$ cat config.mk
export PLATFORM = asap7
export DESIGN_NAME = truth_table_sweeper
export DESIGN_NICKNAME = d
export VERILOG_FILES = /design/src/rtl/truth_table_sweeper.sv
export SDC_FILE = /design/constraint.sdc
export NUM_CORES = 1
export LEC_CHECK = 0
export ABC_AREA = 1
export BUFFER_PORTS_ARGS = -buffer_cell BUFx3_ASAP7_75t_R
export CORE_ASPECT_RATIO = 0.8
export CORE_MARGIN = 3
export CORE_UTILIZATION = 65
export CORNER = BC
export CTS_BUF_LIST = BUFx4_ASAP7_75t_R BUFx8_ASAP7_75t_R
export CTS_CLUSTER_DIAMETER = 5
export CTS_CLUSTER_SIZE = 24
export DETAILED_ROUTE_END_ITERATION = 12
export GPL_TIMING_DRIVEN = 1
export HOLD_SLACK_MARGIN = 15.0
export PLACE_DENSITY = 0.89
export SLEW_MARGIN = 5
export SYNTH_ARGS = -nofsm -noshare
export SYNTH_HDL_FRONTEND = slang
export SYNTH_SLANG_ARGS = --single-unit
export TNS_END_PERCENT = 50
$ cat constraint.sdc
# times in ps, capacitances in fF
create_clock -name clk -period 400 [get_ports clk]
set_input_delay 80 -clock clk [delete_from_list [all_inputs] [get_ports clk]]
set_output_delay 80 -clock clk [all_outputs]
set_load 2 [all_outputs]
$ cat src/rtl/truth_table_sweeper.sv
// Sweeps all eight input rows of a 3-input gate, samples its output after a
// programmable settle time and compares the measured truth table to EXPECTED.
module truth_table_sweeper #(
  parameter logic [7:0]  EXPECTED = 8'hAE,
  parameter int unsigned SETTLE   = 4
) (
  input  logic       clk,
  input  logic       rst,
  input  logic       start,
  input  logic       abort,
  input  logic       dut_out,
  output logic       in1,
  output logic       in2,
  output logic       in3,
  output logic       busy,
  output logic       done,
  output logic [7:0] measured,
  output logic [7:0] mismatch,
  output logic       pass
);

  typedef enum logic [1:0] {IDLE, APPLY, SAMPLE, FINISH} state_t;

  localparam logic [7:0] RELOAD = 8'(SETTLE - 1);

  state_t     state;
  logic [2:0] row;
  logic [7:0] cnt;

  // NOTE: every register here is updated with <= so all of them see the
  // pre-edge values of one another, whatever order the statements appear in.
  always_ff @(posedge clk or posedge rst) begin
    if (rst) begin
      state           <= IDLE;
      row             <= '0;
      cnt             <= '0;
      {in1, in2, in3} <= 3'b000;
      busy            <= 1'b0;
      done            <= 1'b0;
      measured        <= '0;
      mismatch        <= '0;
      pass            <= 1'b0;
    end else if (abort && (state == APPLY || state == SAMPLE)) begin
      // Abort beats a same-cycle capture; rows already captured are kept.
      state           <= IDLE;
      row             <= '0;
      cnt             <= '0;
      {in1, in2, in3} <= 3'b000;
      busy            <= 1'b0;
    end else begin
      case (state)
        IDLE: begin
          if (start && !abort) begin
            state           <= APPLY;
            row             <= '0;
            cnt             <= RELOAD;
            {in1, in2, in3} <= 3'b000;
            busy            <= 1'b1;
            measured        <= '0;
            mismatch        <= '0;
            pass            <= 1'b0;
          end
        end

        APPLY: begin
          if (cnt == '0) state <= SAMPLE;
          else           cnt   <= cnt - 8'd1;
        end

        SAMPLE: begin
          measured[3'd7 - row] <= dut_out;
          if (row == 3'd7) begin
            state           <= FINISH;
            done            <= 1'b1;
            {in1, in2, in3} <= 3'b000;
          end else begin
            state           <= APPLY;
            row             <= row + 3'd1;
            cnt             <= RELOAD;
            {in1, in2, in3} <= row + 3'd1;
          end
        end

        FINISH: begin
          done     <= 1'b0;
          mismatch <= measured ^ EXPECTED;
          pass     <= (measured == EXPECTED);
          // A start seen on the edge ending done chains straight into the next
          // sweep; the just-computed verdict stays visible while it runs.
          if (start && !abort) begin
            state           <= APPLY;
            row             <= '0;
            cnt             <= RELOAD;
            {in1, in2, in3} <= 3'b000;
            measured        <= '0;
          end else begin
            state <= IDLE;
            busy  <= 1'b0;
          end
        end

        default: state <= IDLE;
      endcase
    end
  end

endmodule

==> qor.txt, run 1 <==
count of final hold-check violations - 0
Seq/Total Area, Yosys - 41.3%
Post-synth top flop - DFFASRHQNx1
ys async rst share - 100%
number of global-route vias before repair - 1862
Post-CTS Hold Buffers - 0
boundary pin count - 27
clock-pin slew on the worst setup and hold paths - 16 ps
DIE WIDTH - 13.9 um
Final period util - 56.6%
row cnt - 22
GRT Total Usage - 4.20%
Syn Std Cell Area - 32.1 sq um
Post-synth top cells - DFFASRHQNx1, INVx1, NAND2x1
post-CTS setup buffers - 0
Simple-Gate Fraction of Synth Area - 26.6%
later-pin clock latency in the skew report - 41 ps
combinational family with the most area after synthesis - simple AND/OR/NAND/NOR gates
share of layout cells above drive strength 1 - 18.6%
first-pass GRT wire length - 937 um
PortBufs - 26
synthesized instance count - 229
Hold/Removal Path Class - reg -> reg
Tmin final - 226 ps
H-tree Lvls - 2
layout filler cell count - 246
Synth top area share - 41.3%
crit path max fanout - 12
# resized after CTS - 0
XOR/XNOR share of the synthesized area - 1.50%
area grow syn2layout - 14.7%
Synth warnings - 1
Setup Viol. Count Final - 0
NumNets Final - 289
library cells used by synthesis - 27
largest net degree at the start of global routing - 36
Highest Clock Rate - 4420 MHz
TritonCTS Buffers - 5
worst-margin pin slew - 218 ps
Synth Area per Inst - 0.140 sq um
Post-DRT Antenna Nets - 0
run status - finished, final reports clean
antenna fix cells - 0
Adder-Cell Fraction of Synth Area - 0%
Starting DRT DRC Count - 57
clk_skew - 2.24 ps
Core ar. - 46.5 sq um
Congestion Overflow GR - 0
Worst Path Arrival - 254 ps
RD Place Congestion - 0.543
register area - 13.3 sq um
Compound-Gate Fraction of Synth Area - 20.7%
# clock sinks - 35
area of the multi-input gates - 15.7 sq um
initial core utilization - 69.1%
critical path class - reg -> reg
Max IR drop VDD - 4.59 mV
Synth area leader - DFFASRHQNx1
setup TNS - 0 ps
synthesis-stage register bit count - 35
height of the die - 12.3 um
main area contributors after synthesis - DFFASRHQNx1, OAI21x1, NAND2x1
maxcap violations - 0
clock root buffer - BUFx4
final-report max-slew violation count - 0
drt first pass iters - 2
crit start category - flop
Worst setup EP type - flop
TritonCTS clock tree - built
clock buffer depth - 2
count leader, synth - DFFASRHQNx1
RSZ-0062 raised after global routing - no
die area - 170 sq um
vias post-DR - 2064
Placed Area - 35.9 sq um
post-DP HPWL - 458 um
Leakage - 17.3 nW
Post-Route WL - 567 um
Pwr Density - 15200 nW/um^2
WP data required - 427 ps
drt wl/cell - 1.72 um
Avg Vias per Cell - 6.27
Final Instance Area - 36.8 sq um
Residual DRC - 0
Rel. slew slack - 31.9%
## state kept, by name, summed over array words and instances (netlist names)
| name | count |
|---|---|
| in3 | 1 |
| pass | 1 |
| in2 | 1 |
| done | 1 |
| busy | 1 |
| in1 | 1 |
| row | 3 |
| mismatch | 8 |
| cnt | 8 |
| state | 2 |
| measured | 8 |
## layout make-up
cell class	instances	share of cell area, %
tap	44	3.48
timing repair buffer	26	6.17
clock buffer	8	2.61
inverter	38	4.99
tie	35	4.16
sequential	35	36.0
multi-input combinational	143	42.6
## critical path, cell delays in order, from the launching register on
cell	delay, ps
DFFASRHQNx1	77
NOR2x1	52
OAI21x1	54
AOI21x1	15
OAI21x1	12
## worst paths after layout
check,start,cells past startpoint,slack [ps],endpoint
max in group asynchronous,rst,2,274,measured[3]
setup reg to reg,state[0],4,174,measured[1]
setup / recovery,state[0],4,174,measured[1]
hold / removal,pass,1,39,pass
min in group asynchronous,rst,2,89,mismatch[4]
hold reg to reg,pass,1,39,pass
## power by group
| group | internal [mW] | switching [mW] |
|---|---|---|
| logic | 0.107 | 0.169 |
| registers | 0.136 | 0.0464 |
| clock network | 0.0581 | 0.0427 |
## metrics by stage
step	hold WS (ps)	cells	power (mW)	setup slack, ps	utilization [%]
after detailed placement	38.8	321	0.462	176	77.1
after floorplan	37.0	263	0.432	207	-
after global routing	40.6	329	0.580	165	79.2
after global placement	38.4	321	0.458	178	77.1
final	39.1	329	0.559	174	79.2
after CTS	39.4	329	0.562	174	79.2
## logic make-up after synthesis
kind of cell	Yosys count
XOR/XNOR	3
buffers and inverters	50
AND/OR/NAND/NOR	83
other	1
flip-flops	35
AO/OA/AOI/OAI	57
## routing by layer
layer | wire length (um) | vias up | GRT usage, %
M1 | - | 796 | -
M2 | 234 | 1126 | 10.5
M3 | 262 | 122 | 7.48
M4 | 56 | 20 | 1.58
M5 | 13 | 0 | 0.853
M6 | 0 | 0 | 0
M7 | 0 | - | 0
## cell usage in the layout (no fill, tap or decap), types with 2 or more instances in the layout
cell type	count
TIEHIx1	35
AND2x2	3
AO22x1	9
NOR3x1	5
INVx1	34
NAND3x1	5
OAI21x1	27
NAND2x1	31
AO21x1	5
BUFx8	2
NAND2x2	5
DFFASRHQNx1	35
AND4x1	2
INVx2	2
XOR2x2	2
NOR2x2	4
BUFx3	26
BUFx4	6
NOR2x1	23
AND3x1	5
AOI21x1	15
Note: power is estimated with default switching activity, not from simulation.
==> inputs of run 2 (changes only) <==
- CORE_UTILIZATION: 65 -> 55
- PLACE_DENSITY: 0.89 -> 0.8
- clock period: 400 -> 180 ps (I/O delays scaled with it)
==> run 2 against run 1 <==
Effect of this change: fmax up 31%; first-iteration DRC count shrank 39%; combinational power grew to 2.6 times the previous value; final area grew 4.7%; routed wire length is 2.5% higher; clock power increased by 97%; count of clock-buffer cells in the layout is 2 lower; global-route usage fell by 0.28 points; clock skew is 0.58 ps higher; sequential cell count stayed put; critical endpoint is now cnt[6].
==> qor.txt, run 2 (synthesis gave the netlist of run 1 again) <==
number of global-route vias before repair - 1889 (+1.5%)
later-pin clock latency in the skew report - 42 ps (about the same)
Residual DRC - 0 (unchanged)
count of final hold-check violations - 0 (unchanged)
M3 usage - 6.90% (-0.58 points)
Post-Route WL - 581 um (+2.5%)
largest net degree at the start of global routing - 36 (unchanged)
Hold WS - 17.2 ps (-21.8 ps)
RD Place Congestion - 0.546 (+0.57%)
Worst setup EP type - flop
DIE WIDTH - 14.5 um (+4.9%)
Highest Clock Rate - 5790 MHz (+31%)
Leakage - 19.5 nW (+13%)
Critical R2R Capture - cnt[6]
Setup Viol. Count Final - 0 (unchanged)
Tmin final - 173 ps (-53.5 ps)
DP Worst Slack - 10.2 ps (-165 ps)
Crit-path slowest cell - DFFASRHQNx1
PortBufs - 26 (unchanged)
Rel. slew slack - 72.6% (+41 points)
GRT Total Usage - 3.92% (-0.28 points)
Core ar. - 54.9 sq um (+18%)
# clock sinks - 35 (unchanged)
Hold/Removal Path Class - in -> async
post-DP HPWL - 471 um (+3.0%)
final-report max-slew violation count - 0 (unchanged)
FF-to-FF Start - state[0]
Congestion Overflow GR - 0 (unchanged)
most common cell after layout, fill and taps aside - BUFx3
NumNets Final - 308 (+6.6%)
Max IR drop VDD - 7.21 mV (+57%)
WP data required - 208 ps (-219 ps)
RSZ-0062 raised after global routing - no
M2 GRT Util - 9.69% (-0.85 points)
area grow syn2layout - 20.1%
crit path max fanout - 8 (-4)
maxcap violations - 0 (unchanged)
antenna fix cells - 0 (unchanged)
Pwr Density - 33000 nW/um^2 (+120%)
Post-DRT Antenna Nets - 0 (unchanged)
clock root buffer - BUFx4
Final period util - 96.0% (+39 points)
clock buffer depth - 2 (unchanged)
drt wl/cell - 1.65 um (-4.2%)
critical path class - reg -> reg
setup TNS - 0 ps (unchanged)
worst r2r path cells - 6 (+2)
Worst R2R Setup Slack - 7 ps (-167 ps)
Avg Vias per Cell - 6.07 (-3.3%)
run status - finished, final reports clean
TritonCTS Buffers - 5 (unchanged)
height of the die - 12.8 um (+4.5%)
die area - 187 sq um (+9.6%)
share of layout cells above drive strength 1 - 23.7% (+5.1 points)
TritonCTS clock tree - built
H-tree Lvls - 2 (unchanged)
Setup WS post-layout - 7.23 ps (-167 ps)
vias post-DR - 2135 (+3.4%)
worst-path cell chain - BUFx6f, NOR2x2, NAND2x2, AOI21x1, OAI21x1, NAND2x1
worst-margin pin slew - 87.7 ps (-130 ps)
Starting DRT DRC Count - 35 (-39%)
largest registers - cnt x8, measured x8, mismatch x8
most frequent cells in the layout - BUFx3, DFFASRHQNx1, TIEHIx1
Worst Path Arrival - 201 ps (-53 ps)
initial core utilization - 58.5% (-11 points)
crit start category - flop
boundary pin count - 27 (unchanged)
GR peak layer - M2
first-pass GRT wire length - 951 um (+1.5%)
clock-pin slew on the worst setup and hold paths - 17 ps (about the same)
M4 Use GR - 1.52% (-0.064 points)
total power - 1.27 mW (+130%)
max incr delay on CP - 49 ps (-28 ps)
drt first pass iters - 4 (+2)
clk_skew - 2.81 ps (+0.575 ps)
row cnt - 24 (+9.1%)
-- run 2: metal layers --
metal	vias to the layer above	wire length [um]	share of wire, %
M1	834	-	-
M6	0	0	0
M3	120	266	46
M7	-	0	0
M2	1157	236	41
M5	0	18	3.1
M4	24	59	10
-- run 2: metrics by stage --
step / cell area, sq um / util [%] / instances
after global placement: 37.7 / 68.6 / 343
after global routing: 38.6 / 70.2 / 352
after detailed placement: 37.7 / 68.6 / 343
after CTS: 38.6 / 70.2 / 352
final: 38.6 / 70.2 / 352
after floorplan: 33.6 / - / 263
-- run 2: what timing repair did --
item                                    4_1_cts  5_1_grt
hold endpoints to repair                      1        0
resized for setup                             0        0
endpoints found under the setup margin        0        0
setup buffers                                 0        0
hold buffers                                  1        0
-- run 2: worst max-delay path, delay by kind of cell, from the launching register on --
kind	cells	cell delay, ps
DFF	1	49
and+or+nand+nor	3	35
buffers and inverters	1	22
AOI/OAI and AO/OA	2	50
-- run 2: final cells by class --
class	instances	area [sq um]
fill	284	16.4
multi-input combinational	143	15.7
sequential	35	13.3
timing repair buffer	45	4.04
inverter	38	1.84
tie	35	1.53
tap	48	1.40
clock buffer	6	0.685
clock inverter	2	0.131
-- run 2: how the worst max path moves through the flow --
stage | start | to | cells past startpoint
after floorplan | cnt[2] | cnt[6] | 5
after global placement | state[0] | cnt[6] | 6
after detailed placement | state[0] | cnt[6] | 6
after CTS | state[0] | cnt[6] | 6
after global routing | state[0] | cnt[6] | 6
final | state[0] | cnt[6] | 6
-- run 2: power by group --
| group | internal (mW) | leakage [nW] | switching, mW | total (mW) |
|---|---|---|---|---|
| Sequential | 0.301 | 3.59 | 0.0560 | 0.357 |
| Combinational | 0.283 | 15.3 | 0.433 | 0.716 |
| Clock | 0.0960 | 0.614 | 0.103 | 0.199 |
